`src/rtl/temp_monitor_pkg.sv`:
```
// Shared types and width helpers for the temperature post-processor.
package temp_monitor_pkg;

  typedef enum logic [1:0] {
    MODE_CUR = 2'd0,
    MODE_AVG = 2'd1,
    MODE_MIN = 2'd2,
    MODE_MAX = 2'd3
  } mode_e;

  typedef enum logic [1:0] {
    S_IDLE    = 2'd0,
    S_ACCUM   = 2'd1,
    S_PUBLISH = 2'd2
  } state_e;

  // Accumulator must hold N full-scale samples without overflow.
  function automatic int acc_width(input int tw, input int avg_log2);
    return tw + avg_log2;
  endfunction

endpackage

```
`src/rtl/temp_avg_window.sv`:
```
// Sliding-window average over the last 2^AVG_LOG2 samples; empty slots read as zero.
module temp_avg_window
  import temp_monitor_pkg::*;
#(
  parameter int TW       = 13,
  parameter int AVG_LOG2 = 3
) (
  input  logic          clk,
  input  logic          rst,
  input  logic          clr_i,
  input  logic          upd_i,
  input  logic [TW-1:0] sample_i,
  output logic [TW-1:0] avg_o,
  output logic          full_o
);

  localparam int N  = 1 << AVG_LOG2;
  localparam int AW = acc_width(TW, AVG_LOG2);
  localparam int PW = (AVG_LOG2 > 0) ? AVG_LOG2 : 1;
  localparam int CW = AVG_LOG2 + 1;

  logic signed [AW-1:0] acc_q;
  logic [PW-1:0]        ptr_q;
  logic [CW-1:0]        cnt_q;
  logic [TW-1:0]        buf_q [N];

  logic signed [AW-1:0] s_ext, old_ext, acc_shr;

  assign full_o  = (cnt_q == CW'(N));
  assign s_ext   = AW'($signed(sample_i));
  assign old_ext = full_o ? AW'($signed(buf_q[ptr_q])) : '0;
  assign acc_shr = acc_q >>> AVG_LOG2;
  assign avg_o   = acc_shr[TW-1:0];

  // NOTE: state registers use non-blocking assignments so every register samples pre-edge values.
  always_ff @(posedge clk or posedge rst) begin
    if (rst) begin
      acc_q <= '0;
      ptr_q <= '0;
      cnt_q <= '0;
    end else if (clr_i) begin
      acc_q <= '0;
      ptr_q <= '0;
      cnt_q <= '0;
    end else if (upd_i) begin
      acc_q <= acc_q + s_ext - old_ext;
      ptr_q <= (ptr_q == PW'(N - 1)) ? '0 : ptr_q + 1'b1;
      if (!full_o) cnt_q <= cnt_q + 1'b1;
    end
  end

  // NOTE: the sample buffer has no reset; a slot is only read once the fill count proves it was written.
  always_ff @(posedge clk) begin
    if (upd_i && !clr_i) buf_q[ptr_q] <= sample_i;
  end

endmodule

```
`src/rtl/temp_monitor.sv`:
```
// Temperature post-processor: accept, accumulate statistics and alarm, publish one mode-selected value.
module temp_monitor
  import temp_monitor_pkg::*;
#(
  parameter int TW       = 13,
  parameter int FRAC     = 4,
  parameter int AVG_LOG2 = 3
) (
  input  logic          clk,
  input  logic          rst,
  input  logic [TW-1:0] sample_i,
  input  logic          sample_valid_i,
  output logic          sample_ready_o,
  input  logic [1:0]    mode_i,
  input  logic          hold_i,
  input  logic          clr_i,
  input  logic [TW-1:0] thr_hi_i,
  input  logic [TW-1:0] thr_lo_i,
  output logic [TW-1:0] temp_o,
  output logic          temp_valid_o,
  output logic [TW-1:0] min_o,
  output logic [TW-1:0] max_o,
  output logic          mm_valid_o,
  output logic          window_full_o,
  output logic          alarm_o
);

  if (AVG_LOG2 < 0 || AVG_LOG2 > 5 || FRAC < 0 || FRAC >= TW) begin : g_param_check
    $error("temp_monitor: illegal AVG_LOG2/FRAC for TW");
  end

  state_e        state_q;
  logic [TW-1:0] sample_q, temp_q, min_q, max_q;
  logic          temp_valid_q, mm_valid_q, alarm_q, clr_pend_q;
  logic [TW-1:0] avg, pub_val;
  logic          clr_now, win_upd;

  // A clear requested while busy waits for S_IDLE so the window never changes mid-sample.
  assign clr_now = (state_q == S_IDLE) && (clr_i || clr_pend_q);
  assign win_upd = (state_q == S_ACCUM);

  temp_avg_window #(
    .TW       (TW),
    .AVG_LOG2 (AVG_LOG2)
  ) u_window (
    .clk      (clk),
    .rst      (rst),
    .clr_i    (clr_now),
    .upd_i    (win_upd),
    .sample_i (sample_q),
    .avg_o    (avg),
    .full_o   (window_full_o)
  );

  // NOTE: every always_comb output gets a default first so no path can infer a latch.
  always_comb begin
    pub_val = sample_q;
    case (mode_e'(mode_i))
      MODE_AVG: pub_val = avg;
      MODE_MIN: if (mm_valid_q) pub_val = min_q;
      MODE_MAX: if (mm_valid_q) pub_val = max_q;
      default:  pub_val = sample_q;
    endcase
  end

  always_ff @(posedge clk or posedge rst) begin
    if (rst) begin
      state_q      <= S_IDLE;
      sample_q     <= '0;
      temp_q       <= '0;
      temp_valid_q <= 1'b0;
      min_q        <= '0;
      max_q        <= '0;
      mm_valid_q   <= 1'b0;
      alarm_q      <= 1'b0;
      clr_pend_q   <= 1'b0;
    end else begin
      temp_valid_q <= 1'b0;
      case (state_q)
        S_IDLE: begin
          clr_pend_q <= 1'b0;
          if (clr_now) mm_valid_q <= 1'b0;
          if (sample_valid_i) begin
            sample_q <= sample_i;
            state_q  <= S_ACCUM;
          end
        end
        S_ACCUM: begin
          if (clr_i) clr_pend_q <= 1'b1;
          if (!mm_valid_q) begin
            min_q      <= sample_q;
            max_q      <= sample_q;
            mm_valid_q <= 1'b1;
          end else begin
            if ($signed(sample_q) < $signed(min_q)) min_q <= sample_q;
            if ($signed(sample_q) > $signed(max_q)) max_q <= sample_q;
          end
          // Set is tested first so misordered thresholds resolve to an active alarm.
          if ($signed(sample_q) > $signed(thr_hi_i))      alarm_q <= 1'b1;
          else if ($signed(sample_q) < $signed(thr_lo_i)) alarm_q <= 1'b0;
          state_q <= S_PUBLISH;
        end
        S_PUBLISH: begin
          if (clr_i) clr_pend_q <= 1'b1;
          if (!hold_i) begin
            temp_q       <= pub_val;
            temp_valid_q <= 1'b1;
          end
          state_q <= S_IDLE;
        end
        default: state_q <= S_IDLE;
      endcase
    end
  end

  assign sample_ready_o = (state_q == S_IDLE) && !rst;
  assign temp_o         = temp_q;
  assign temp_valid_o   = temp_valid_q;
  assign min_o          = min_q;
  assign max_o          = max_q;
  assign mm_valid_o     = mm_valid_q;
  assign alarm_o        = alarm_q;

endmodule

```
`config.mk`:
```
export PLATFORM = asap7
export DESIGN_NAME = temp_monitor
export DESIGN_NICKNAME = d
export VERILOG_FILES = /design/src/rtl/temp_monitor_pkg.sv /design/src/rtl/temp_avg_window.sv /design/src/rtl/temp_monitor.sv
export SDC_FILE = /design/constraint.sdc
export NUM_CORES = 1
export LEC_CHECK = 0
export BUFFER_PORTS_ARGS = -buffer_cell BUFx2_ASAP7_75t_R
export CAP_MARGIN = 20
export CELL_PAD_IN_SITES_DETAIL_PLACEMENT = 0
export CELL_PAD_IN_SITES_GLOBAL_PLACEMENT = 1
export CORE_MARGIN = 1
export CORE_UTILIZATION = 40
export CORNER = TC
export CTS_CLUSTER_SIZE = 20
export DETAILED_ROUTE_END_ITERATION = 8
export GPL_TIMING_DRIVEN = 0
export PLACE_DENSITY_LB_ADDON = 0.05
export SYNTH_ARGS = -nofsm -noshare
export SYNTH_HDL_FRONTEND = slang
export SYNTH_HIERARCHICAL = 1
export SYNTH_MINIMUM_KEEP_SIZE = 0
export SYNTH_SLANG_ARGS = --single-unit
```
`constraint.sdc`:
```
# times in ps, capacitances in fF
create_clock -name clk -period 635 [get_ports clk]
set_input_delay 0 -clock clk [delete_from_list [all_inputs] [get_ports clk]]
set_output_delay 0 -clock clk [all_outputs]
set_load 0.5 [all_outputs]
```
`asap7_excerpts/config.mk`:
```
# Excerpt of asap7/config.mk
# The design's config.mk overrides what is set with ?=.
export DONT_USE_CELLS          = *x1p*_ASAP7* *xp*_ASAP7*
export DONT_USE_CELLS          += SDF* ICG*
export IO_PLACER_H             ?= M4
export IO_PLACER_V             ?= M5
export PLACE_DENSITY ?= 0.60
export MIN_ROUTING_LAYER       ?= M2
export MIN_CLK_ROUTING_LAYER   ?= M4
export MAX_ROUTING_LAYER       ?= M7
```
`asap7_excerpts/tech.lef`:
```
# Excerpt of asap7/lef/asap7_tech_1x_201209.lef
LAYER M2
  TYPE ROUTING ;
  DIRECTION HORIZONTAL ;
  WIDTH 0.018 ;
  PITCH 0.045 0.036 ;
END M2
LAYER M3
  TYPE ROUTING ;
  DIRECTION VERTICAL ;
  PITCH 0.036 ;
  WIDTH 0.018 ;
END M3
LAYER M4
  TYPE ROUTING ;
  DIRECTION HORIZONTAL ;
  PITCH 0.048 ;
  WIDTH 0.024 ;
END M4
LAYER M5
  TYPE ROUTING ;
  DIRECTION VERTICAL ;
  PITCH 0.048 ;
  WIDTH 0.024 ;
END M5
LAYER M6
  TYPE ROUTING ;
  DIRECTION HORIZONTAL ;
  PITCH 0.064 ;
  WIDTH 0.032 ;
END M6
LAYER M7
  TYPE ROUTING ;
  DIRECTION VERTICAL ;
  PITCH 0.064 ;
  WIDTH 0.032 ;
  TYPE ROUTING ;
  DIRECTION VERTICAL ;
END M7
# Excerpt of asap7/lef/asap7sc7p5t_28_R_1x_220121a.lef
SITE asap7sc7p5t
  CLASS CORE ;
  SIZE 0.054 BY 0.270 ;
END asap7sc7p5t
```
`asap7_excerpts/setRC.tcl`:
```
# Excerpt of asap7/setRC.tcl
# kohm/um and fF/um, for estimates until the routed wires are extracted.
set_layer_rc -layer M2 -resistance 4.62311E-02 -capacitance 1.84542E-01
set_layer_rc -layer M3 -resistance 3.63251E-02 -capacitance 1.53955E-01
set_layer_rc -layer M4 -resistance 2.03083E-02 -capacitance 1.89434E-01
set_layer_rc -layer M5 -resistance 1.93005E-02 -capacitance 1.71593E-01
set_layer_rc -layer M6 -resistance 1.18619E-02 -capacitance 1.76146E-01
set_layer_rc -layer M7 -resistance 1.25311E-02 -capacitance 1.47030E-01
set_wire_rc -signal -resistance 3.23151E-02 -capacitance 1.73323E-01
set_wire_rc -clock -resistance 5.13971E-02 -capacitance 1.44549E-01
```
`asap7_excerpts/cells.lib`:
```
/* Excerpt of the cell library that the flow read, with its values unchanged. Cells: for some kinds
   of gate, the type with the most instances after synthesis of the first run. It also covers part
   of the worst setup path after layout of the first run. Delay tables are given for some arcs of
   that path, cut to the rows and columns near its slews and loads. Where several tables fit an
   arc's edges, the slowest sets its delay; tables that set no delay on this path are left out. The
   other tables are samples, cut to their first index points. Units and nominal conditions, the same
   in each file, are given once. Other cells, attributes and tables are omitted. */
/* asap7/lib/NLDM/asap7sc7p5t_AO_RVT_TT_nldm_211120.lib.gz */
library (asap7sc7p5t_AO_RVT_TT_nldm_211120) {
  delay_model : table_lookup;
  capacitive_load_unit (1,ff);
  leakage_power_unit : "1pW";
  time_unit : "1ps";
  voltage_unit : "1V";
  nom_temperature : 25;
  nom_voltage : 0.7;
  operating_conditions (PVT_0P7V_25C) {
    process : 1;
    temperature : 25;
    voltage : 0.7;
  }
  lu_table_template (delay_template_7x7_x1) {
    variable_1 : input_net_transition;
    variable_2 : total_output_net_capacitance;
  }
  cell (AO21x1_ASAP7_75t_R) {
    area : 0.08748;
    pin (Y) {
      direction : output;
      function : "(A1 * A2) + (B)";
      timing () {
        related_pin : "B";
        timing_sense : positive_unate;
        timing_type : combinational;
        when : "(!A1 * A2)";
        cell_fall (delay_template_7x7_x1) {
          index_1 ("10, 20, 40");
          index_2 ("0.72, 1.44");
          values ( \
            "22.0584, 25.1099", \
            "24.6174, 27.6486", \
            "28.9417, 32.0751" \
          );
        }
      }
    }
    pin (A1) {
      direction : input;
      capacitance : 0.556025;
    }
    pin (A2) {
      direction : input;
      capacitance : 0.57002;
    }
    pin (B) {
      direction : input;
      capacitance : 0.570737;
    }
  }
}
/* asap7/lib/NLDM/asap7sc7p5t_INVBUF_RVT_TT_nldm_220122.lib.gz */
library (asap7sc7p5t_INVBUF_RVT_TT_nldm_211120) {
  lu_table_template (delay_template_7x7_x1) {
    variable_1 : input_net_transition;
    variable_2 : total_output_net_capacitance;
  }
  cell (BUFx2_ASAP7_75t_R) {
    area : 0.0729;
    pin (Y) {
      direction : output;
      function : "A";
      timing () {
        related_pin : "A";
        timing_sense : positive_unate;
        timing_type : combinational;
        cell_fall (delay_template_7x7_x1) {
          index_1 ("10, 20");
          index_2 ("5.76, 11.52");
          values ( \
            "28.4881, 38.1668", \
            "32.0155, 41.7962" \
          );
        }
      }
    }
    pin (A) {
      direction : input;
      capacitance : 0.534279;
    }
  }
  cell (INVx1_ASAP7_75t_R) {
    area : 0.04374;
    leakage_power () {
      value : 51.1588;
    }
    pin (Y) {
      direction : output;
      function : "!A";
    }
    pin (A) {
      direction : input;
      capacitance : 0.619928;
    }
  }
}
/* asap7/lib/NLDM/asap7sc7p5t_OA_RVT_TT_nldm_211120.lib.gz */
library (asap7sc7p5t_OA_RVT_TT_nldm_211120) {
  lu_table_template (delay_template_7x7_x1) {
    variable_1 : input_net_transition;
    variable_2 : total_output_net_capacitance;
  }
  cell (OA21x2_ASAP7_75t_R) {
    area : 0.10206;
    leakage_power () {
      value : 177.822;
    }
    pin (Y) {
      direction : output;
      function : "(A1 * B) + (A2 * B)";
      timing () {
        related_pin : "A2";
        timing_sense : positive_unate;
        timing_type : combinational;
        cell_fall (delay_template_7x7_x1) {
          index_1 ("5, 10, 20");
          index_2 ("1.44, 2.88, 5.76");
          values ( \
            "23.7496, 27.2029, 32.9431", \
            "25.1128, 28.5773, 34.3032", \
            "28.2634, 31.7266, 37.4671" \
          );
        }
      }
    }
    pin (A1) {
      direction : input;
      capacitance : 0.554684;
    }
    pin (A2) {
      direction : input;
      capacitance : 0.584891;
    }
    pin (B) {
      direction : input;
      capacitance : 0.572654;
    }
  }
}
/* asap7/lib/NLDM/asap7sc7p5t_SEQ_RVT_TT_nldm_220123.lib */
library (asap7sc7p5t_SEQ_RVT_TT_nldm_220123) {
  lu_table_template (delay_template_7x7) {
    variable_1 : input_net_transition;
    variable_2 : total_output_net_capacitance;
  }
  power_lut_template (passive_power_template_7x1) {
    variable_1 : input_transition_time;
  }
  cell (DFFASRHQNx1_ASAP7_75t_R) {
    area : 0.37908;
    pin (QN) {
      direction : output;
      function : "IQN";
      timing () {
        related_pin : "CLK";
        timing_sense : non_unate;
        timing_type : rising_edge;
        cell_fall (delay_template_7x7) {
          index_1 ("10, 20");
          index_2 ("1.44, 2.88, 5.76, 11.52");
          values ( \
            "59.8579, 68.9454, 82.3745, 103.994", \
            "63.2169, 72.3062, 85.7377, 107.359" \
          );
        }
      }
    }
    pin (CLK) {
      direction : input;
      capacitance : 0.462899;
    }
    pin (D) {
      direction : input;
      capacitance : 0.561679;
    }
    pin (RESETN) {
      direction : input;
      capacitance : 0.73979;
    }
    pin (SETN) {
      direction : input;
      capacitance : 1.07945;
    }
    ff (IQN,IQNN) {
      clear : "!SETN";
      clocked_on : "CLK";
      next_state : "!D";
      preset : "!RESETN";
    }
  }
  cell (DFFHQNx1_ASAP7_75t_R) {
    area : 0.2916;
    leakage_power () {
      value : 229.737;
    }
    pin (QN) {
      direction : output;
      function : "IQN";
    }
    pin (CLK) {
      direction : input;
      capacitance : 0.474736;
      internal_power () {
        when : "(!D * !QN)";
        fall_power (passive_power_template_7x1) {
          index_1 ("5, 10, 20");
          values ( \
            "0.573837, 0.570405, 0.564506" \
          );
        }
      }
    }
    pin (D) {
      direction : input;
      capacitance : 0.558822;
    }
    ff (IQN,IQNN) {
      clocked_on : "CLK";
      next_state : "!D";
    }
  }
}
/* asap7/lib/NLDM/asap7sc7p5t_SIMPLE_RVT_TT_nldm_211120.lib.gz */
library (asap7sc7p5t_SIMPLE_RVT_TT_nldm_211120) {
  lu_table_template (delay_template_7x7_x1) {
    variable_1 : input_net_transition;
    variable_2 : total_output_net_capacitance;
  }
  power_lut_template (power_template_7x7_x1) {
    variable_1 : input_transition_time;
    variable_2 : total_output_net_capacitance;
  }
  cell (AND3x1_ASAP7_75t_R) {
    area : 0.08748;
    pin (Y) {
      direction : output;
      function : "(A * B * C)";
      timing () {
        related_pin : "C";
        timing_sense : positive_unate;
        timing_type : combinational;
        cell_fall (delay_template_7x7_x1) {
          index_1 ("10, 20");
          index_2 ("1.44, 2.88, 5.76");
          values ( \
            "19.7513, 24.6789, 34.1354", \
            "23.1757, 28.1149, 37.596" \
          );
        }
      }
    }
    pin (A) {
      direction : input;
      capacitance : 0.589755;
    }
    pin (B) {
      direction : input;
      capacitance : 0.553015;
    }
    pin (C) {
      direction : input;
      capacitance : 0.55229;
    }
  }
  cell (NAND2x1_ASAP7_75t_R) {
    area : 0.08748;
    leakage_power () {
      value : 91.2355;
    }
    pin (Y) {
      direction : output;
      function : "(!A) + (!B)";
      timing () {
        related_pin : "B";
        timing_sense : negative_unate;
        timing_type : combinational;
        cell_fall (delay_template_7x7_x1) {
          index_1 ("10, 20");
          index_2 ("2.88, 5.76, 11.52");
          values ( \
            "14.4145, 22.6994, 39.1016", \
            "17.7457, 25.9856, 42.3784" \
          );
        }
      }
      internal_power () {
        related_pin : "B";
        rise_power (power_template_7x7_x1) {
          index_1 ("5, 10, 20");
          index_2 ("0.72, 1.44, 2.88");
          values ( \
            "0.193895, 0.201608, 0.207855", \
            "0.186267, 0.19231, 0.1993", \
            "0.178721, 0.183319, 0.190284" \
          );
        }
      }
    }
    pin (A) {
      direction : input;
      capacitance : 0.990183;
    }
    pin (B) {
      direction : input;
      capacitance : 0.990331;
    }
  }
  cell (OR4x1_ASAP7_75t_R) {
    area : 0.10206;
    pin (Y) {
      direction : output;
      function : "(A) + (B) + (C) + (D)";
      timing () {
        related_pin : "C";
        timing_sense : positive_unate;
        timing_type : combinational;
        cell_fall (delay_template_7x7_x1) {
          index_1 ("5, 10");
          index_2 ("0.72, 1.44, 2.88");
          values ( \
            "35.9731, 40.037, 46.6531", \
            "37.0221, 41.0928, 47.6996" \
          );
        }
      }
    }
    pin (A) {
      direction : input;
      capacitance : 0.596175;
    }
    pin (B) {
      direction : input;
      capacitance : 0.551855;
    }
    pin (C) {
      direction : input;
      capacitance : 0.547777;
    }
    pin (D) {
      direction : input;
      capacitance : 0.567232;
    }
  }
}
```
### The excerpt's cells in the synthesized netlist of the first run

Instances and area
* NAND2x1: number 155, total area 13.559 sq um
* INVx1: number 151, total area 6.605 sq um
* OA21x2: number 111, total area 11.329 sq um
* DFFHQNx1: number 104, total area 30.326 sq um
* BUFx2: number 82, total area 5.978 sq um
* DFFASRHQNx1: number 81, total area 30.705 sq um
* AO21x1: number 64, total area 5.599 sq um
* AND3x1: number 35, total area 3.062 sq um
* OR4x1: number 12, total area 1.225 sq um
* types not in the excerpt (39): number 495, total area 59.516 sq um
* total: number 1290, total area 167.903 sq um

### Slew, load and delay along the final worst setup path of the first run

With extracted wires. A load is pins plus wire; the timer also models wire resistance, so a delay can differ from the table's value at that load.

* path type: register -> register
* launch clock arrival: 90.7 ps

Arc by arc
* DFFASRHQNx1: pins CLK->QN, edge in and out rise->fall, input wire delay 0.0 ps, input slew 17.1 ps, fanout 3, output load 3.90 fF, arc delay 75.6 ps
* BUFx3: pins A->Y, edge in and out fall->fall, input wire delay 1.0 ps, input slew 46.9 ps, fanout 5, output load 3.41 fF, arc delay 32.6 ps
* BUFx2: pins A->Y, edge in and out fall->fall, input wire delay 0.5 ps, input slew 14.1 ps, fanout 10, output load 8.06 fF, arc delay 33.6 ps
* OA211x2: pins C->Y, edge in and out fall->fall, input wire delay 0.3 ps, input slew 33.0 ps, fanout 1, output load 0.65 fF, arc delay 44.9 ps
* OR3x1: pins C->Y, edge in and out fall->fall, input wire delay 0.0 ps, input slew 12.7 ps, fanout 1, output load 1.00 fF, arc delay 31.0 ps
* AND3x1: pins C->Y, edge in and out fall->fall, input wire delay 0.1 ps, input slew 14.4 ps, fanout 2, output load 4.58 fF, arc delay 30.9 ps
* INVx1: pins A->Y, edge in and out fall->rise, input wire delay 1.7 ps, input slew 37.1 ps, fanout 2, output load 3.09 fF, arc delay 28.0 ps
* FAx1: pins CI->SN, edge in and out rise->fall, input wire delay 0.2 ps, input slew 35.1 ps, fanout 4, output load 3.56 fF, arc delay 99.2 ps
* XOR2x2: pins B->Y, edge in and out fall->rise, input wire delay 0.2 ps, input slew 113.9 ps, fanout 2, output load 2.11 fF, arc delay 58.8 ps
* NAND2x1: pins B->Y, edge in and out rise->fall, input wire delay 0.1 ps, input slew 17.6 ps, fanout 4, output load 3.23 fF, arc delay 17.8 ps
* OR4x1: pins A->Y, edge in and out fall->fall, input wire delay 0.2 ps, input slew 24.9 ps, fanout 1, output load 0.88 fF, arc delay 37.1 ps
* AO21x1: pins B->Y, edge in and out fall->fall, input wire delay 0.1 ps, input slew 15.0 ps, fanout 1, output load 0.66 fF, arc delay 23.1 ps
* OA21x2: pins A2->Y, edge in and out fall->fall, input wire delay 0.0 ps, input slew 9.4 ps, fanout 3, output load 2.47 fF, arc delay 27.4 ps
* AND5x1: pins E->Y, edge in and out fall->fall, input wire delay 0.1 ps, input slew 15.0 ps, fanout 1, output load 0.71 fF, arc delay 26.6 ps
* OR4x1: pins C->Y, edge in and out fall->fall, input wire delay 0.1 ps, input slew 9.1 ps, fanout 1, output load 0.59 fF, arc delay 36.1 ps

* data arrival time: 698.0 ps
* required time: 717.2 ps
* setup slack: 19.2 ps

==> results by stage, run 1 <==
Run status:
- The flow ran to the end, and the final reports show no timing, DRC or antenna violations.

Hold path:
- The worst hold path terminates at sample_q[4].
- The worst hold path class is in -> reg.
- In this run the most critical hold path is launched from sample_i[4].
- The number of stages on the worst hold path is 7.

Route:
- The M2 routed wirelength after detailed routing is 1990 um.
- The mean number of vias per cell is 7.36.
- For this block, the routed nets add up to 4540 um of wire.
- In the routed design, unresolved DRC markers number 0.
- The first-pass detailed-route iteration total is 4.
- Wire segments on M4 add up to 289 um in the final route.
- Dividing the detail-routed wire length by the instance count gives 2.61 um.
- In the detailed route, the total length drawn on M3 is 2180 um.
- The remaining antenna violation count is 0.
- The final route contains 12800 vias.
- After the first detailed-routing iteration, the DRC count stood at 331.

Synth:
- Among all flip-flop cells after synthesis, the most frequent one is DFFHQNx1_ASAP7_75t_R.
- Counting every instance in the synthesized netlist gives 1290.
- The top cell type's share of synthesized area is 0.183.
- In this run the cell area of the synthesized design comes to 168 um^2.
- The most area-hungry cell type in the Yosys netlist is DFFASRHQNx1_ASAP7_75t_R.
- Dividing the synthesized area by the synthesized cell count gives 0.130 um^2.
- During synthesis, Yosys emitted a total of 33 warnings.
- The number of flip-flops and latches in the synthesized netlist is 185.
- The register area share after synthesis is 0.363.
- Yosys attributes the largest share of cell area to DFFASRHQNx1_ASAP7_75t_R 18%, DFFHQNx1_ASAP7_75t_R 18%, NAND2x1_ASAP7_75t_R 8.1%.
- After synthesis, the netlist uses 48 different library cells.
- The async set-or-reset flop fraction in the synthesized netlist is 0.438.

STA:
- In the finished design, the share of the clock period the worst path needs comes to 0.970.
- The max-slew violation count came to 0.
- The final critical path time including I/O delays and setup is 616 ps.
- Setup violations remaining at the end of the flow were counted as 0.
- The worst slew margin relative to its limit is 0.337.
- Setup repair after global routing left no endpoint under its margin.
- The setup skew after layout is 7.14 ps.
- The number of hold-slack violations in the final timing report is 0.
- Setup total negative slack on the finished layout was measured at 0 ps.
- The highest attainable clock frequency is 1.62 GHz.
- The transition at the pin with the smallest max-transition slack is 212 ps.

Layout:
- From synthesis to final layout, the design area changed by 17.4%.
- The finished cells cover 197 um^2.
- The net total in the final layout is 1637.
- Of the cells placed in the final design, the portion with a size suffix greater than 1 is 0.432.
- For this run, the share of the core covered by cells in the final layout is 0.477.
- The number of antenna repair diodes is 0.

Critical path:
- The critical path starts at u_window/ptr_q[1].
- The register-to-register path setup slack is 19 ps.
- The signal on the critical path passes through BUFx3 > BUFx2 > OA211x2 > OR3x1 > AND3x1 > INVx1 > FAx1 > XOR2x2 > NAND2x1 > OR4x1 > AO21x1 > OA21x2 > AND5x1 > OR4x1.
- The largest incremental delay on the critical path is 99 ps.
- For this design, the slowest cell found on the critical path is FAx1_ASAP7_75t_R.
- At the worst endpoint, the arrival time is 698 ps.
- In this design, the largest share of critical-path delay is due to simple AND/OR/NAND/NOR gates.
- STA puts the critical path data required time at 717 ps.
- The worst register-to-register path begins at u_window/ptr_q[1].
- The largest fanout on the critical path is 10.
- The capture instance of the worst register-to-register path is u_window/acc_q[15].
- The worst setup path is captured at a flop.
- The worst register-to-register path has a depth of 14.
- STA classifies the critical path startpoint as a flop.
- The critical path contains buffers and inverters numbering 3 combined.
- By instance count, the cell type seen most on the critical path is OR4x1_ASAP7_75t_R.
- The critical path start-end classification is reg -> reg.

GRT:
- Entering global routing, the biggest net connects 31 pins.
- The via count of the first global-routing pass is 11500.
- The total congestion overflow after global routing is 0.
- The first global-routing pass estimated 6660 um of wire.
- The combined global-route utilization of all metal layers is 0.109.

Placed design:
- The number of port buffers is 88.
- The wire-length estimate of the detail-placed layout is 3300 um.
- In this run the cell area measured after placement is 183 um^2.
- Routability-driven placement finished with a final weighted congestion of 0.589.

Clock tree:
- The CTS tree is built.
- The worst-case clock buffer depth is 2.
- The clock transition at the registers of the reported paths is 19 ps.
- The master cell of the clock root buffer is BUFx4_ASAP7_75t_R.
- The tree built by TritonCTS fans out to 185 sinks.
- Counting the buffers created by CTS gives 17.
- The number of levels the H-tree was split into is 4.
- The clock latency of the later-clocked register in the worst-skew pair is 93 ps.

Power:
- The internal cell power is 1.28 mW.
- The switching portion of total power is 0.378.
- The share of total power dissipated in sequential elements is 0.295.
- The completed layout was analyzed and its total power is 2.06 mW.
- The portion of total power attributed to combinational logic is 0.561.
- The standby leakage power is 163 nW.
- The power per cell area is 10400 nW/um^2.
- In this run the power spent charging and discharging nets is 777 uW.
- The worst ir drop on vdd is 0.00328 V.
- Of the total power, the clock network draws 0.144.

Floorplan:
- During I/O placement, the number of pins put on the boundary was 90.
- The die height is 22.5 um.
- Row generation in the floorplan step produced 75 rows.
- The starting density of the core is 0.406.
- The area of the die is 506 um^2.
- The die is 22.5 um wide.
- The area of the core region is 413 um^2.

Flow run:
- The number of max-cap violations is 0.
power by group through the flow:
stage	sequential, mW	combinational [mW]	clock, mW
2_1_floorplan	0.605	0.929	0
3_3_place_gp	0.620	1.09	0
3_5_place_dp	0.619	1.10	0
4_1_cts	0.608	1.15	0.301
5_1_grt	0.614	1.21	0.312
6_report	0.608	1.15	0.296
cells in the mapped netlist, drive strengths merged, types with 5 or more instances:
cell type	n
AND2	33
AND3	35
AND4	7
AO21	64
AO22	11
AO221	5
AOI21	18
AOI22	42
BUF	104
DFFASRHQN	81
DFFHQN	104
FA	15
INV	161
MAJ	25
NAND2	155
NOR2	49
OA21	111
OA211	88
OA22	5
OA222	5
OAI21	8
OAI22	11
OR2	31
OR3	49
OR4	12
XNOR2	34
XOR2	15
layer usage:
metal / track usage / share of wire / vias up
M1: - / - / 4792
M2: 0.272 / 0.44 / 7349
M3: 0.214 / 0.48 / 567
M4: 0.0267 / 0.064 / 87
M5: 0.0201 / 0.017 / 0
M6: 0 / 0 / 0
M7: 0 / 0 / -
worst register-to-register path, stage by stage, from the launching register on:
cell                     delay, ps
DFFASRHQNx1_ASAP7_75t_R         76
BUFx3_ASAP7_75t_R               34
BUFx2_ASAP7_75t_R               34
OA211x2_ASAP7_75t_R             45
OR3x1_ASAP7_75t_R               31
AND3x1_ASAP7_75t_R              31
INVx1_ASAP7_75t_R               30
FAx1_ASAP7_75t_R                99
XOR2x2_ASAP7_75t_R              59
NAND2x1_ASAP7_75t_R             18
OR4x1_ASAP7_75t_R               37
AO21x1_ASAP7_75t_R              23
OA21x2_ASAP7_75t_R              27
AND5x1_ASAP7_75t_R              27
OR4x1_ASAP7_75t_R               36
flip-flops by register name, indices dropped and copies added, names as in the netlist:
register	cells
max_o	13
u_window/buf_q	104
temp_valid_o	1
mm_valid_o	1
alarm_o	1
state_q	2
temp_o	13
clr_pend_q	1
u_window/cnt_q	4
sample_q	13
u_window/acc_q	16
u_window/ptr_q	3
min_o	13
timing repair:
| item | in CTS | in global routing |
|---|---|---|
| endpoints found under the setup margin | 6 | 1 |
| gates resized for setup | 22 | 0 |
| pin swaps | 7 | 1 |
| setup buffers | 13 | 1 |
| hold buffers | 85 | 0 |
| endpoints found under the hold margin | 112 | 0 |
cell type report:
cell class / count / area [um^2]
Tap cell: 150 / 4.37
Sequential cell: 185 / 61.0
Multi-Input combinational cell: 838 / 90.4
Buffer: 103 / 9.71
Fill cell: 2303 / 216
Timing Repair Buffer: 189 / 14.5
Tie cell: 81 / 3.54
Inverter: 161 / 7.28
Clock inverter: 8 / 1.66
Clock buffer: 23 / 4.56
placed cells by master, fill, tap and decap left out, types with 4 or more instances in the layout:
master,n
AND2x2_ASAP7_75t_R,33
AND3x1_ASAP7_75t_R,35
AND4x1_ASAP7_75t_R,6
AO21x1_ASAP7_75t_R,64
AO22x1_ASAP7_75t_R,11
AOI21x1_ASAP7_75t_R,18
AOI22x1_ASAP7_75t_R,42
BUFx10_ASAP7_75t_R,19
BUFx2_ASAP7_75t_R,247
BUFx3_ASAP7_75t_R,18
BUFx4f_ASAP7_75t_R,5
BUFx6f_ASAP7_75t_R,18
DFFASRHQNx1_ASAP7_75t_R,81
DFFHQNx1_ASAP7_75t_R,104
FAx1_ASAP7_75t_R,15
INVx1_ASAP7_75t_R,150
INVx2_ASAP7_75t_R,8
INVx5_ASAP7_75t_R,4
MAJx2_ASAP7_75t_R,24
NAND2x1_ASAP7_75t_R,155
NOR2x1_ASAP7_75t_R,49
OA211x2_ASAP7_75t_R,88
OA21x2_ASAP7_75t_R,111
OA222x2_ASAP7_75t_R,5
OA22x2_ASAP7_75t_R,5
OAI21x1_ASAP7_75t_R,8
OAI22x1_ASAP7_75t_R,11
OR2x2_ASAP7_75t_R,31
OR3x1_ASAP7_75t_R,48
OR4x1_ASAP7_75t_R,12
TIEHIx1_ASAP7_75t_R,81
XNOR2x2_ASAP7_75t_R,33
XOR2x2_ASAP7_75t_R,15
stage by stage:
step	setup slack (ps)	cells	hold WS (ps)
6_report	19.2	1738	10.7
5_1_grt	0.868	1738	2.99
4_1_cts	3.10	1737	4.25
3_5_place_dp	-60.6	1609	6.32
3_3_place_gp	-58.8	1607	35.4
2_1_floorplan	0.959	1369	14.9
worst max-delay path by stage:
stage / slack (ps) / cells after the start / to
2_1_floorplan: 1 / 20 / u_window/acc_q[14]
3_3_place_gp: -59 / 20 / u_window/acc_q[14]
3_5_place_dp: -61 / 20 / u_window/acc_q[14]
4_1_cts: 3 / 18 / u_window/acc_q[14]
5_1_grt: 0.9 / 19 / u_window/acc_q[14]
6_report: 19 / 14 / u_window/acc_q[15]
logic make-up after synthesis:
family | count (synthesis) | synth area share
buf+inv | 265 | 0.0978
flops | 185 | 0.363
fa+ha+maj | 40 | 0.0379
other cells | 2 | 0.000521
compound gates | 375 | 0.256
simple gates | 374 | 0.198
xor+xnor | 49 | 0.0469
No activity file was read; power rests on OpenSTA's default activity.
==> run 2, diff against run 1 <==
Settings changed: CTS_BUF_LIST set to BUFx4_ASAP7_75t_R BUFx8_ASAP7_75t_R BUFx16f_ASAP7_75t_R.
==> results by stage, run 2 (same netlist as run 1, synthesis figures left out) <==
Route:
- After detailed routing, the number of vias per cell comes to 7.31.
- In this run, the number of DRC markers left after iteration 0 of detailed routing was 299.
- The total length of routed wires is 4580 um.
- After detailed routing, the average wire length per cell comes to 2.59 um.
- For this run, design rule violations remaining after detail routing come to 0.
- Across all layers, the routed design uses 12900 vias.
- The remaining antenna violation count is 0.
- The first detailed-routing pass ran for 4 iterations.

GRT:
- The combined global-route utilization of all metal layers is 0.110.
- The via count of the first global-routing pass is 11600.
- The total congestion overflow after global routing is 0.
- The maximum number of pins on one net before global-route repair is 31.
- The first global-routing pass estimated 6720 um of wire.

Layout:
- The top register by number of flip-flops is u_window/buf_q.
- The net total in the final layout is 1666.
- The post-layout instance area is 201 um^2.
- Of the cells placed in the final design, the portion with a size suffix greater than 1 is 0.442.
- The number of antenna diodes in the final layout is 0.
- The largest registers in the layout are u_window/buf_q x104, u_window/acc_q x16.
- The flip-flop count of the largest register, all copies and words added is 104.
- Leaving out fill and tap cells, the most frequent cell in the layout is BUFx2_ASAP7_75t_R.
- The area added between synthesis and finish is 19.5%.
- The library cells used most frequently in the layout, excluding fill and tap cells, are 274 x BUFx2_ASAP7_75t_R, 155 x NAND2x1_ASAP7_75t_R, 150 x INVx1_ASAP7_75t_R.
- The number of cells in the finished layout apart from fillers is 1767.

Clock tree:
- The clock latency of the later-clocked register in the worst-skew pair is 116 ps.
- The CTS tree is built.
- Clock-pin slew was measured on the worst setup and hold paths at 16 ps.
- The total CTS buffers is 17.
- The master cell of the clock root buffer is BUFx4_ASAP7_75t_R.
- The H-tree was split into 4 levels.
- The TritonCTS sink count is 185.
- The worst-case clock buffer depth is 2.

Hold path:
- The tightest min-delay check is of the in -> reg type.

Placed design:
- The final estimated routing congestion in global placement is 0.589.
- OpenSTA, run right after detailed placement, puts the worst setup slack at -60.6 ps.
- The total cell area at the placement stage is 183 um^2.
- The number of placed instances with taps included is 1609.
- After legalization and detailed placement, the total HPWL measured 3300 um.
- The count of buffers added on input and output ports is 88.

STA:
- The max-slew violation count came to 0.
- The transition at the pin with the smallest max-transition slack is 212 ps.
- The number of hold-slack violations in the final timing report is 0.
- The worst path in the final design needs a cycle of 618 ps, including I/O delays and setup.
- The fraction of the cycle the final worst path needs is 0.974.
- Measured against its own limit, the worst slew margin works out to 0.336.
- Setup repair after global routing left no endpoint under its margin.
- Timing would allow up to 1.62 GHz.
- Clock skew on the completed layout was measured at 12.5 ps.
- Setup violations remaining at the end of the flow were counted as 0.
- After layout, the worst setup slack is 16.8 ps.

Floorplan:
- The I/O pin count is 90.
- The die is 22.5 um tall.
- In this run the standard cell core region covers 413 um^2.
- The x dimension of the die is 22.5 um.
- The floorplan has 75 rows.
- The starting density of the core is 0.406.
- The area of the die is 506 um^2.

Power:
- The power per cell area is 10600 nW/um^2.
- Across the VDD grid, the largest voltage drop is 0.00343 V.
- For this design the static power due to leakage is 168 nW.
- Summing internal, switching and leakage power gives 2.13 mW.

Critical path:
- For the worst setup path, the data required time is 739 ps.
- STA classifies the critical path endpoint as a flop.
- STA classifies the critical path startpoint as a flop.
- At the worst endpoint, the arrival time is 722 ps.
- The largest fanout on the critical path is 10.
- The critical path start-end classification is reg -> reg.

Run status:
- The flow ran to the end, and the final reports show no timing, DRC or antenna violations.

Flow run:
- The tool flagged a number of max-cap violations equal to 0.
run 2: cell types whose count changed in the layout (fill, tap and decap cells not counted), sizes merged:
cell / before / now
INV: 165 / 168
BUF: 315 / 341
run 2: final cells by class:
type,count,area (um^2)
flip-flops and latches,185,61.0
tie cells,81,3.54
inverters,161,7.28
fillers,2283,213
repair buffers,218,16.7
clock inverters,11,1.85
well taps,150,4.37
clock buffers,20,5.76
plain buffers,103,9.71
multi-input cells,838,90.4
run 2: repair_timing:
| action | CTS | global route |
|---|---|---|
| hold buffers | 111 | 3 |
| endpoints found under the setup margin | 6 | 1 |
| gates resized for setup | 22 | 0 |
| endpoints found under the hold margin | 113 | 3 |
| pin swaps | 7 | 1 |
| setup buffers | 13 | 1 |
run 2: power by group:
group	internal [mW]	switching, mW
Clock	0.205	0.154
Combinational	0.617	0.543
Sequential	0.512	0.0968
run 2: final timing paths:
kind / startpoint / depth (start not counted) / slack (ps) / endpoint
min in group asynchronous: rst / 10 / 21 / temp_o[11]
max: u_window/ptr_q[1] / 18 / 17 / u_window/acc_q[14]
max in group asynchronous: rst / 12 / 498 / max_o[5]
min reg2reg: u_window/acc_q[7] / 1 / 57 / u_window/acc_q[7]
max reg2reg: u_window/ptr_q[1] / 18 / 17 / u_window/acc_q[14]
min: sample_i[4] / 8 / 6 / sample_q[4]
run 2: worst max-delay path: stages (launching register included):
cell,delay [ps]
DFFASRHQNx1_ASAP7_75t_R,75
INVx2_ASAP7_75t_R,17
BUFx6f_ASAP7_75t_R,22
BUFx2_ASAP7_75t_R,31
OA211x2_ASAP7_75t_R,32
OR3x1_ASAP7_75t_R,22
AND3x1_ASAP7_75t_R,28
INVx1_ASAP7_75t_R,12
FAx1_ASAP7_75t_R,73
INVx1_ASAP7_75t_R,25
FAx1_ASAP7_75t_R,26
MAJx2_ASAP7_75t_R,38
OA21x2_ASAP7_75t_R,28
OR4x1_ASAP7_75t_R,39
AO21x1_ASAP7_75t_R,28
AO221x1_ASAP7_75t_R,33
NAND2x1_ASAP7_75t_R,16
XNOR2x2_ASAP7_75t_R,36
OA21x2_ASAP7_75t_R,23
run 2: stage by stage:
step / setup TNS, ps / hold WS, ps / util
CTS: 0 / 1.06 / 0.484
floorplan: 0 / 14.9 / -
global placement: -170 / 35.4 / 0.441
finish: 0 / 5.89 / 0.485
detailed placement: -181 / 6.32 / 0.442
global route: 0 / 0.0107 / 0.485
run 2: per-layer routing:
metal	vias up	routed length (um)	GRT usage	share of wire
M7	-	0	0	0
M6	0	0	0	0
M5	0	82	0.0215	0.018
M4	91	289	0.0257	0.063
M3	571	2220	0.216	0.48
M2	7410	1990	0.273	0.43
M1	4851	-	-	-
